## src/rtl/dmem_arbiter.sv

```systemverilog
`default_nettype none
// ---------------------------------------------------------------------------
// dmem_arbiter : core/DMA arbiter for the single-port data memory with
//                starvation-forced DMA grants and core load-data hold.
// Revision     : 1.0
// ---------------------------------------------------------------------------
module dmem_arbiter #(
   parameter int D_SIZE       = 32,
   parameter int A_SIZE       = 10,
   parameter int STARVE_LIMIT = 8
) (
   input  logic              clk,
   input  logic              rst,
   input  logic              core_read,
   input  logic              core_write,
   input  logic [A_SIZE-1:0] core_address,
   input  logic [D_SIZE-1:0] core_data_out,
   output logic [D_SIZE-1:0] core_data_in,
   output logic              core_stall,
   input  logic              dma_req,
   input  logic              dma_we,
   input  logic [A_SIZE-1:0] dma_addr,
   input  logic [D_SIZE-1:0] dma_wdata,
   output logic              dma_gnt,
   output logic [D_SIZE-1:0] dma_rdata,
   output logic              dma_rvalid,
   output logic              mem_read,
   output logic              mem_write,
   output logic [A_SIZE-1:0] mem_address,
   output logic [D_SIZE-1:0] mem_data_out,
   input  logic [D_SIZE-1:0] mem_data_in
);

   localparam logic [7:0] STARVE_LIM8 = 8'(STARVE_LIMIT);

   logic [7:0]        starve_cnt_q, starve_cnt_d;
   logic              core_rd_q, core_rd_d;
   logic              dma_rd_q, dma_rd_d;
   logic [D_SIZE-1:0] rdata_hold_q, rdata_hold_d;

   logic core_req, core_rd, force_gnt, dma_own, core_own;

   // Grant and memory mux; everything is gated off while reset is held.
   always_comb begin
      core_req     = core_read | core_write;
      core_rd      = core_read & ~core_write;
      force_gnt    = dma_req && (starve_cnt_q == STARVE_LIM8);
      dma_own      = ~rst & (force_gnt | (~core_req & dma_req));
      core_own     = ~rst & core_req & ~dma_own;

      mem_read     = dma_own ? ~dma_we : (core_own & core_rd);
      mem_write    = dma_own ?  dma_we : (core_own & core_write);
      mem_address  = dma_own ? dma_addr  : core_address;
      mem_data_out = dma_own ? dma_wdata : core_data_out;

      dma_gnt      = dma_own;
      core_stall   = ~rst & force_gnt & core_req;
   end

   always_comb begin
      starve_cnt_d = starve_cnt_q;
      if (!dma_req || dma_gnt) begin
         starve_cnt_d = 8'd0;
      end else if (starve_cnt_q != STARVE_LIM8) begin
         starve_cnt_d = starve_cnt_q + 8'd1;
      end

      core_rd_d    = core_own & core_rd;
      dma_rd_d     = dma_own & ~dma_we;
      rdata_hold_d = core_rd_q ? mem_data_in : rdata_hold_q;

      // A forced DMA read overwrites mem_data_in, so the core sees the hold.
      core_data_in = rst ? '0 : (core_rd_q ? mem_data_in : rdata_hold_q);
      dma_rdata    = mem_data_in;
      dma_rvalid   = dma_rd_q & ~rst;
   end

   always_ff @(posedge clk) begin
      if (rst) begin
         starve_cnt_q <= 8'd0;
         core_rd_q    <= 1'b0;
         dma_rd_q     <= 1'b0;
         rdata_hold_q <= '0;
      end else begin
         starve_cnt_q <= starve_cnt_d;
         core_rd_q    <= core_rd_d;
         dma_rd_q     <= dma_rd_d;
         rdata_hold_q <= rdata_hold_d;
      end
   end

endmodule
`default_nettype wire

```

## config.mk

```make
export PLATFORM = ihp-sg13g2
export DESIGN_NAME = dmem_arbiter
export DESIGN_NICKNAME = d
export VERILOG_FILES = /design/src/rtl/dmem_arbiter.sv
export SDC_FILE = /design/constraint.sdc
export NUM_CORES = 1
export LEC_CHECK = 0
export ABC_AREA = 1
export BUFFER_PORTS_ARGS = -buffer_cell sg13g2_buf_2
export CAP_MARGIN = 20
export CORE_UTILIZATION = 35
export DETAILED_ROUTE_END_ITERATION = 10
export GPL_TIMING_DRIVEN = 0
export HOLD_SLACK_MARGIN = 0.12
export PLACE_DENSITY = 0.79
export RECOVER_POWER = 25
export SLEW_MARGIN = 0
export SYNTH_ARGS = -nofsm -noshare
export SYNTH_HDL_FRONTEND = slang
export SYNTH_SLANG_ARGS = --single-unit
```

## constraint.sdc

```tcl
create_clock -name clk -period 1.66 [get_ports clk]
set_clock_uncertainty 0.2 [all_clocks]
set_input_delay 0.332 -clock clk [delete_from_list [all_inputs] [get_ports clk]]
set_output_delay 0.332 -clock clk [all_outputs]
set_load 0.03 [all_outputs]
```

## ihp-sg13g2_excerpts/config.mk

```make
# Excerpt of ihp-sg13g2/config.mk
# The design's config.mk overrides what is set with ?=.
export DONT_USE_CELLS += \
sg13g2_lgcp_1 \
sg13g2_sighold \
sg13g2_slgcp_1 \
sg13g2_dfrbp_2
export IO_PLACER_V ?= Metal2
export IO_PLACER_H ?= Metal3
export MIN_ROUTING_LAYER    ?= Metal2
export MAX_ROUTING_LAYER    ?= Metal5
```

## ihp-sg13g2_excerpts/tech.lef

```lef
# Excerpt of ihp-sg13g2/lef/sg13g2_tech.lef
LAYER Metal1
  TYPE ROUTING ;
  DIRECTION HORIZONTAL ;
  PITCH 0.42 ;
  WIDTH 0.16 ;
END Metal1
LAYER Metal2
  TYPE ROUTING ;
  DIRECTION VERTICAL ;
  PITCH 0.48 ;
  WIDTH 0.20 ;
END Metal2
LAYER Metal3
  TYPE ROUTING ;
  DIRECTION HORIZONTAL ;
  PITCH 0.42 ;
  WIDTH 0.20 ;
END Metal3
LAYER Metal4
  TYPE ROUTING ;
  DIRECTION VERTICAL ;
  PITCH 0.48 ;
  WIDTH 0.20 ;
END Metal4
LAYER Metal5
  TYPE ROUTING ;
  DIRECTION HORIZONTAL ;
  PITCH 0.42 ;
  WIDTH 0.20 ;
END Metal5
# Excerpt of ihp-sg13g2/lef/sg13g2_stdcell.lef
SITE CoreSite
  CLASS CORE ;
  SIZE 0.48 BY 3.78 ;
END CoreSite
```

## ihp-sg13g2_excerpts/setRC.tcl

```tcl
# Excerpt of ihp-sg13g2/setRC.tcl
# kohm/um and pF/um, for estimates until the routed wires are extracted.
set_layer_rc -layer Metal2 -resistance 2.53519E-03 -capacitance 1.69121E-04
set_layer_rc -layer Metal3 -resistance 1.54329E-03 -capacitance 1.82832E-04
set_layer_rc -layer Metal4 -resistance 6.31424E-04 -capacitance 1.66454E-04
set_layer_rc -layer Metal5 -resistance 6.84051E-04 -capacitance 8.57431E-05
set_wire_rc -signal -resistance 2.07259E-03 -capacitance 1.73072E-04
set_wire_rc -clock -resistance 2.48603E-03 -capacitance 1.44812E-04
```

## ihp-sg13g2_excerpts/cells.lib

```liberty
/* Excerpt of the cell library that the flow read, with its values unchanged. It holds, for a
   selection of cell families, the type with the most instances after synthesis. It also covers part
   of the worst setup path after layout. Delay tables are given for some arcs of that path. Further
   tables are examples, with their first few index points only. Other cells, attributes and tables
   are omitted. */
/* ihp-sg13g2/lib/sg13g2_stdcell_typ_1p20V_25C.lib */
library (sg13g2_stdcell_typ_1p20V_25C) {
  delay_model : table_lookup;
  capacitive_load_unit (1,pf);
  leakage_power_unit : "1pW";
  time_unit : "1ns";
  voltage_unit : "1V";
  input_threshold_pct_fall : 50;
  input_threshold_pct_rise : 50;
  nom_temperature : 25;
  nom_voltage : 1.2;
  output_threshold_pct_fall : 50;
  output_threshold_pct_rise : 50;
  slew_lower_threshold_pct_fall : 20;
  slew_lower_threshold_pct_rise : 20;
  slew_upper_threshold_pct_fall : 80;
  slew_upper_threshold_pct_rise : 80;
  operating_conditions (sg13g2_stdcell_typ_1p20V_25C) {
    process : 1;
    temperature : 25;
    voltage : 1.2;
  }
  lu_table_template (TIMING_DELAY_7x7ds1) {
    variable_1 : input_net_transition;
    variable_2 : total_output_net_capacitance;
  }
  power_lut_template (passive_POWER_7x1ds1) {
    variable_1 : input_transition_time;
  }
  cell (sg13g2_buf_1) {
    area : 7.2576;
    cell_leakage_power : 110.317;
    pin (X) {
      direction : "output";
      function : "A";
      max_capacitance : 0.3;
    }
    pin (A) {
      direction : "input";
      capacitance : 0.00226339;
    }
  }
  cell (sg13g2_dfrbpq_1) {
    area : 48.9888;
    cell_leakage_power : 510.516;
    pin (Q) {
      direction : "output";
      function : "IQ";
      max_capacitance : 0.3;
      timing () {
        related_pin : "CLK";
        timing_sense : non_unate;
        timing_type : rising_edge;
        cell_fall (TIMING_DELAY_7x7ds1) {
          index_1 ("0.0186, 0.0966, 0.174, 0.3294, 0.6408, 1.263, 2.5074");
          index_2 ("0.001, 0.0234, 0.039, 0.0648, 0.108, 0.18, 0.3");
          values ( \
            "0.154285, 0.209118, 0.243731, 0.300859, 0.396453, 0.555453, 0.820278", \
            "0.191894, 0.246853, 0.281603, 0.338701, 0.434144, 0.593605, 0.857955", \
            "0.217177, 0.272107, 0.306819, 0.363899, 0.459339, 0.618299, 0.883161", \
            "0.253708, 0.308658, 0.343414, 0.400468, 0.495945, 0.654813, 0.919667", \
            "0.304544, 0.359502, 0.394272, 0.451322, 0.546755, 0.705678, 0.97054", \
            "0.373717, 0.428682, 0.463415, 0.520528, 0.615938, 0.774976, 1.03977", \
            "0.460282, 0.51517, 0.549932, 0.607023, 0.702482, 0.861511, 1.12629" \
          );
        }
      }
    }
    pin (CLK) {
      direction : "input";
      capacitance : 0.00276968;
      internal_power () {
        rise_power (passive_POWER_7x1ds1) {
          index_1 ("0.0186, 0.0966, 0.174");
          values ( \
            "0.0110468, 0.0106605, 0.0106869" \
          );
        }
      }
    }
    pin (D) {
      direction : "input";
      capacitance : 0.00141962;
    }
    pin (RESET_B) {
      direction : "input";
      capacitance : 0.00508666;
    }
    ff (IQ,IQN) {
      clear : "RESET_B'";
      clocked_on : "CLK";
      next_state : "D";
    }
  }
  cell (sg13g2_inv_1) {
    area : 5.4432;
    cell_leakage_power : 63.0032;
    pin (Y) {
      direction : "output";
      function : "!(A)";
      max_capacitance : 0.3;
    }
    pin (A) {
      direction : "input";
      capacitance : 0.00286745;
    }
  }
  cell (sg13g2_nand2_2) {
    area : 10.8864;
    cell_leakage_power : 160.595;
    pin (Y) {
      direction : "output";
      function : "!(A*B)";
      max_capacitance : 0.6;
      timing () {
        related_pin : "A";
        timing_sense : negative_unate;
        timing_type : combinational;
        cell_rise (TIMING_DELAY_7x7ds1) {
          index_1 ("0.0186, 0.0966, 0.174, 0.3294, 0.6408, 1.263, 2.5074");
          index_2 ("0.001, 0.0468, 0.078, 0.1296, 0.216, 0.36, 0.6");
          values ( \
            "0.0204448, 0.0866931, 0.130066, 0.201709, 0.321519, 0.521535, 0.854174", \
            "0.0389719, 0.129352, 0.17423, 0.246253, 0.366263, 0.566894, 0.898911", \
            "0.0479238, 0.162963, 0.213153, 0.287989, 0.408361, 0.608127, 0.94122", \
            "0.0586559, 0.215349, 0.278572, 0.365618, 0.493871, 0.696396, 1.0294", \
            "0.0700427, 0.290943, 0.376267, 0.490198, 0.644725, 0.866484, 1.20814", \
            "0.0791267, 0.387389, 0.510154, 0.665455, 0.870482, 1.14542, 1.53377", \
            "0.0791996, 0.503868, 0.678895, 0.90381, 1.19155, 1.56492, 2.05927" \
          );
        }
      }
    }
    pin (A) {
      direction : "input";
      capacitance : 0.00559162;
    }
    pin (B) {
      direction : "input";
      capacitance : 0.00571313;
    }
  }
  cell (sg13g2_nor2_1) {
    area : 7.2576;
    pin (Y) {
      direction : "output";
      function : "!(A+B)";
      max_capacitance : 0.3;
      timing () {
        related_pin : "A";
        timing_sense : negative_unate;
        timing_type : combinational;
        cell_rise (TIMING_DELAY_7x7ds1) {
          index_1 ("0.0186, 0.0966, 0.174, 0.3294, 0.6408, 1.263, 2.5074");
          index_2 ("0.001, 0.0234, 0.039, 0.0648, 0.108, 0.18, 0.3");
          values ( \
            "0.0419479, 0.172917, 0.262696, 0.410879, 0.65908, 1.07259, 1.76256", \
            "0.0656106, 0.20404, 0.294121, 0.442904, 0.691418, 1.10509, 1.79543", \
            "0.078468, 0.231196, 0.322426, 0.471306, 0.720053, 1.13415, 1.82326", \
            "0.0942048, 0.278964, 0.376611, 0.528871, 0.778382, 1.19248, 1.88214", \
            "0.113173, 0.354733, 0.468592, 0.635964, 0.89528, 1.31255, 2.0027", \
            "0.138483, 0.462657, 0.607311, 0.806095, 1.09842, 1.54006, 2.23976", \
            "0.171975, 0.607649, 0.801928, 1.06065, 1.41535, 1.92632, 2.68189" \
          );
        }
      }
    }
    pin (A) {
      direction : "input";
      capacitance : 0.00304068;
    }
    pin (B) {
      direction : "input";
      capacitance : 0.00291906;
    }
  }
}
```

Word level (Yosys, flattened, before mapping)

Index checks and enable logic that the tools add are counted.

Input bits: 122
Logic and storage cells: 35
Output and inout port bits: 111
Flip-flop bits (word level): 42

Muxes and demuxes: 6
Add/subtract/negate cells: 1
Bitwise gates (word level): 18
Reduce and logical (&&, ||, !) cells: 4
Equality and inequality tests: 2

Operators with widths:

| operator                                                              | number |
|---|---|
| 32-bit 2-to-1 mux                                                     | 3 |
| 1-bit bitwise AND                                                     | 11 |
| 10-bit 2-to-1 mux                                                     | 1 |
| 8-bit by 1-bit adder with 8-bit output, second input constant         | 1 |
| 8-bit by 4-bit equality test with 1-bit output, second input constant | 1 |
| 8-bit by 4-bit != test with 1-bit output, second input constant       | 1 |
| 1-bit inverter                                                        | 5 |
| 1-bit 2-to-1 mux                                                      | 2 |
| 1-bit OR                                                              | 2 |
| 2-bit OR reduction                                                    | 1 |
| 1-bit logical AND                                                     | 1 |
| 1-bit zero test                                                       | 1 |
| 1-bit logical OR                                                      | 1 |

Logic depth before layout (Yosys ltp)

Word-level depth: 9
Gate-level depth with buffers: 10
Depth with buffers taken out: 8

Worst setup path before layout

No wires, ideal clock.

Kind: input to output
Start point: in core_read
End point: out mem_address[1]
Stages on the path: 8
Setup slack: 0.162 ns
Buffers on the path: 2
Arrival: 0.966 ns
Cells stage by stage: nor2_1 -> inv_1 -> nand2_2 -> buf_8 -> nand2_2 -> buf_8 -> nand2_2 -> nand2_2

Cells in the longest elaborated chain, start to end: 6

RTL lines:

| item              | RTL line | RTL |
|---|---|---|
| start, declared   | 14       | `input logic core_read,` |
| 1-bit OR          | 45       | `core_req = core_read \| core_write;` |
| 1-bit inverter    | 48       | `dma_own = ~rst & (force_gnt \| (~core_req & dma_req));` |
| 1-bit bitwise AND | 48       |  |
| 1-bit OR          | 48       |  |
| 1-bit bitwise AND | 48       |  |
| 10-bit 2-to-1 mux | 53       | `mem_address = dma_own ? dma_addr : core_address;` |
| end, declared     | 29       | `output logic [A_SIZE-1:0] mem_address,` |

No other way between the ends.

Final worst setup path

Start point: reg starve_cnt_q[5]
End point: out mem_data_out[8]

Cells in the longest elaborated chain, start to end: 5

RTL lines:

| item                                           | RTL line | RTL |
|---|---|---|
| start, declared                                | 36       | `logic [7:0] starve_cnt_q, starve_cnt_d;` |
| start signal, assigned                         | 85       | `starve_cnt_q <= starve_cnt_d;` |
| 8-bit by 4-bit equality test with 1-bit output | 47       | `force_gnt = dma_req && (starve_cnt_q == STARVE_LIM8);` |
| 1-bit logical AND                              | 47       |  |
| 1-bit OR                                       | 48       |  |
| 1-bit bitwise AND                              | 48       |  |
| 32-bit 2-to-1 mux                              | 54       | `mem_data_out = dma_own ? dma_wdata : core_data_out;` |
| end, declared                                  | 30       | `output logic [D_SIZE-1:0] mem_data_out,` |

No other way between the ends.

Use of the excerpt's cells after synthesis

Cells by type:

| library cell                  | number | area (µm²) |
|---|---|---|
| nand2_2                       | 80     | 870.9 |
| buf_1                         | 46     | 333.8 |
| inv_1                         | 45     | 244.9 |
| dfrbpq_1                      | 42     | 2057.5 |
| nor2_1                        | 11     | 79.8 |
| types not in the excerpt (15) | 155    | 1460.6 |
| total                         | 379    | 5047.7 |

Worst setup path after layout, arc by arc

With extracted wires. A load is pins plus wire; the timer also models wire resistance, so a delay can differ from the table's value at that load.

Kind: register to output
Clock arrival at the launching flip-flop: 0.2165 ns

Arc by arc:

| library cell | pins   | transitions | wire delay to the input (ns) | input transition (ns) | output load (pF) | arc delay (ns) |
|---|---|---|---|---|---|---|
| dfrbpq_1     | CLK->Q | rise->fall  | 0.0000                       | 0.0431                | 0.0150           | 0.2003 |
| nor2_1       | A->Y   | fall->rise  | 0.0002                       | 0.0541                | 0.0032           | 0.0657 |
| nor2b_2      | B_N->Y | rise->rise  | 0.0000                       | 0.0478                | 0.0088           | 0.1159 |
| nand2b_1     | B->Y   | rise->fall  | 0.0000                       | 0.0574                | 0.0070           | 0.0764 |
| nand2_2      | A->Y   | fall->rise  | 0.0001                       | 0.0559                | 0.0236           | 0.0675 |
| buf_16       | A->X   | rise->rise  | 0.0003                       | 0.0622                | 0.0379           | 0.0843 |
| nand2_2      | B->Y   | rise->fall  | 0.0003                       | 0.0250                | 0.0094           | 0.0539 |
| buf_8        | A->X   | fall->fall  | 0.0001                       | 0.0444                | 0.0731           | 0.1004 |
| buf_16       | A->X   | fall->fall  | 0.0006                       | 0.0421                | 0.0360           | 0.0804 |
| buf_16       | A->X   | fall->fall  | 0.0006                       | 0.0232                | 0.0586           | 0.0752 |
| nand2_2      | A->Y   | fall->rise  | 0.0015                       | 0.0264                | 0.0123           | 0.0392 |
| nand2_2      | A->Y   | rise->fall  | 0.0002                       | 0.0374                | 0.0090           | 0.0513 |
| buf_4        | A->X   | fall->fall  | 0.0002                       | 0.0423                | 0.0357           | 0.0975 |

Arrival: 1.3292 ns
Required time: 1.1280 ns
Setup slack: -0.2012 ns

==> impl_metrics.env <==
export IMPL_synth_avg_cell_area_um2=13.3
export IMPL_pwr_share_clk=0.168
export IMPL_worst_pin_slew_ps=213
export IMPL_p_sw_uw=608
export IMPL_mostFrequentLayoutCells="buf_2 (185), nand2_2 (85), buf_1 (61), buf_4 (54), inv_1 (48)"
export IMPL_clkTransAtPathRegs_ps=50
export IMPL_syn_area_mm2=0.00505
export IMPL_fin_area_mm2=0.00947
export IMPL_drt_iter0_drc=199
export IMPL_ir_worst_vdd_uv=5180
export IMPL_wl_um=18400
export IMPL_period_share=1.12
export IMPL_io_pins=233
export IMPL_r2r_start="starve_cnt_q[0]"
export IMPL_grt_pass1_vias=3529
export IMPL_crit_fanout=8
export IMPL_place_gp_congestion=0.619
export IMPL_hold_start="rdata_hold_q[2]"
export IMPL_cts_sinks=42
export IMPL_vias=3628
export IMPL_fp_row_count=31
export IMPL_cap_violations=0
export IMPL_fmax_mhz=537
export IMPL_nWellTaps=0
export IMPL_postRouteAntennaNets=0
export IMPL_p_leak_nw=381
export IMPL_grt_overflow=0
export IMPL_synth_cells=379
export IMPL_antenna_found_initial=0
export IMPL_routedWlPerCell_um=24.9
export IMPL_p_sw_frac=0.234
export IMPL_p_int_mw=1.99
export IMPL_drive_gt1_frac=0.518
export IMPL_nets=855
export IMPL_relSlewSlack=0.915
export IMPL_portBuffers=232
export IMPL_drtPass1Iterations=4
export IMPL_die_area_mm2=0.0241
export IMPL_finalWorstPathRequiredPeriod_ps=1860
export IMPL_min_path_cells=2
export IMPL_fin_hold_ws_ps=124
export IMPL_clock_latency_ps=220
export IMPL_initial_core_util=0.360
export IMPL_violations="negative setup slack"
export IMPL_postPlaceCellArea_mm2=0.00762
export IMPL_drcViolationCount=0
export IMPL_hold_class="flop to flop"
export IMPL_cts_tree="built"
export IMPL_grt_pass1_wl_um=26000
export IMPL_layout_commonest_cell="buf_2"
export IMPL_power_density_mw_per_mm2=274
export IMPL_maxSlewViolCount=0
export IMPL_seqPwrFrac=0.547
export IMPL_setup_worst_path_class="flop to primary output"
export IMPL_setup_violations=74
export IMPL_rsz0062_at_grt="true"
export IMPL_outcome="complete, but fails checks"
export IMPL_p_comb_frac=0.285
export IMPL_fp_dieW_um=155
export IMPL_synth_seq_area_share=0.408
export IMPL_reg2reg_slack_ps=320
export IMPL_synth_cell_types=20
export IMPL_grtUsageTotal=0.0958
export IMPL_place_hpwl_um=13700
export IMPL_worstSetupEndpointType="primary output"
export IMPL_grt_max_degree=9
export IMPL_p_total_mw=2.60
export IMPL_syn_to_final_growth_pct=87.6
export IMPL_finalWorstSetupSlack_ps=-201
export IMPL_fp_coreArea_mm2=0.0140
export IMPL_diodes=0
export IMPL_root_buffer="buf_4"
export IMPL_htreeDepth=3
export IMPL_final_util=0.676
export IMPL_cts_path_max_buffers=2
export IMPL_cp_arrival_ps=1330
export IMPL_r2r_end="starve_cnt_q[7]"
export IMPL_viasPerCell=4.92
export IMPL_cts_buffers=9
export IMPL_required_ps=1130
export IMPL_ys_warn_count=1
export IMPL_die_h_um=155
export IMPL_setup_worst_path_start_class="flop"
export IMPL_r2r_cells=7
export IMPL_drv_fanout=0
export IMPL_holdPathEnd="rdata_hold_q[2]"
export IMPL_synth_seq_cells=42
export IMPL_hold_viol_final=0
-- sequential cells by signal (all words and copies together) (netlist names) --
register	cells
dma_rd_q	1
core_rd_q	1
rdata_hold_q	32
starve_cnt_q	8
-- Yosys cell counts, drive strengths merged --
cell | count | area (um2)
a21oi | 32 | 290
buf | 55 | 488
dfrbpq | 42 | 2060
inv | 46 | 252
nand2 | 95 | 980
nand2b | 1 | 9.07
nand3 | 47 | 426
nand3b | 1 | 12.7
nand4 | 1 | 10.9
nor2 | 12 | 90.7
nor2b | 6 | 54.4
nor3 | 7 | 63.5
o21ai | 32 | 290
tiehi | 1 | 7.26
xnor2 | 1 | 14.5
-- power by group through the flow --
stage / clock network [mW] / registers (mW) / logic (mW)
after global placement: 0 / 1.43 / 0.534
after CTS: 0.456 / 1.42 / 0.686
after global routing: 0.498 / 1.42 / 0.784
final: 0.437 / 1.42 / 0.739
after detailed placement: 0 / 1.44 / 0.556
after floorplan: 0 / 1.43 / 0.301
-- metal layers --
layer / vias to the layer above / routed length (um) / GRT usage
Metal2: 1630 / 10600 / 0.262
Metal1: 1879 / - / -
Metal4: 0 / 491 / 0.000572
Metal5: - / 0 / 0
Metal3: 119 / 7220 / 0.136
-- through the flow --
| step | cells | worst slack (ps) | setup TNS (ps) |
|---|---|---|---|
| CTS | 730 | -216 | -8170 |
| floorplan | 420 | 162 | 0 |
| global placement | 652 | -180 | -5360 |
| global route | 737 | -303 | -18370 |
| detailed placement | 676 | -516 | -21070 |
| finish | 737 | -201 | -9590 |
-- what timing repair did --
| action | CTS | global route |
|---|---|---|
| endpoints found under the setup margin | 76 | 74 |
| setup buffers | 14 | 8 |
| endpoints found under the hold margin | 29 | 2 |
| hold buffers | 29 | 2 |
| pin swaps | 10 | 9 |
| gates resized for setup | 117 | 57 |
-- critical path: stages (launching register included) --
cell and delay [ps]:
dfrbpq_1 200, nor2_1 70, nor2b_2 120, nand2b_1 80, nand2_2 70, buf_16 80, nand2_2 50, buf_8 100
buf_16 80, buf_16 80, nand2_2 40, nand2_2 50, buf_4 100
-- worst max path at each step --
stage,endpoint,start,depth (start not counted),slack [ps]
after floorplan,mem_address[1],core_read,8,160
after global placement,mem_address[1],rst,8,-180
after detailed placement,mem_address[6],rst,11,-520
after CTS,mem_data_out[12],starve_cnt_q[0],12,-220
after global routing,mem_data_out[8],starve_cnt_q[0],12,-300
final,mem_data_out[8],starve_cnt_q[5],12,-200
-- logic make-up (layout without fill, tap and decap cells) --
family	count (synthesis)	in the layout	share of synthesized area
other	1	42	0.00144
AOI/OAI and AO/OA	64	64	0.115
buffers and inverters	101	418	0.147
xor gates and xnor gates	1	1	0.00288
and+or+nand+nor	170	170	0.326
DFF	42	42	0.408
-- final cells by class --
cell class	count	area, um2
clock buffers	9	131
flip-flops and latches	42	2060
plain buffers	53	581
inverters	46	258
repair buffers	304	3760
fillers	682	4540
clock inverters	6	32.7
multi-input cells	235	2330
tie cells	42	305
Note: power is estimated with default switching activity, not from simulation.
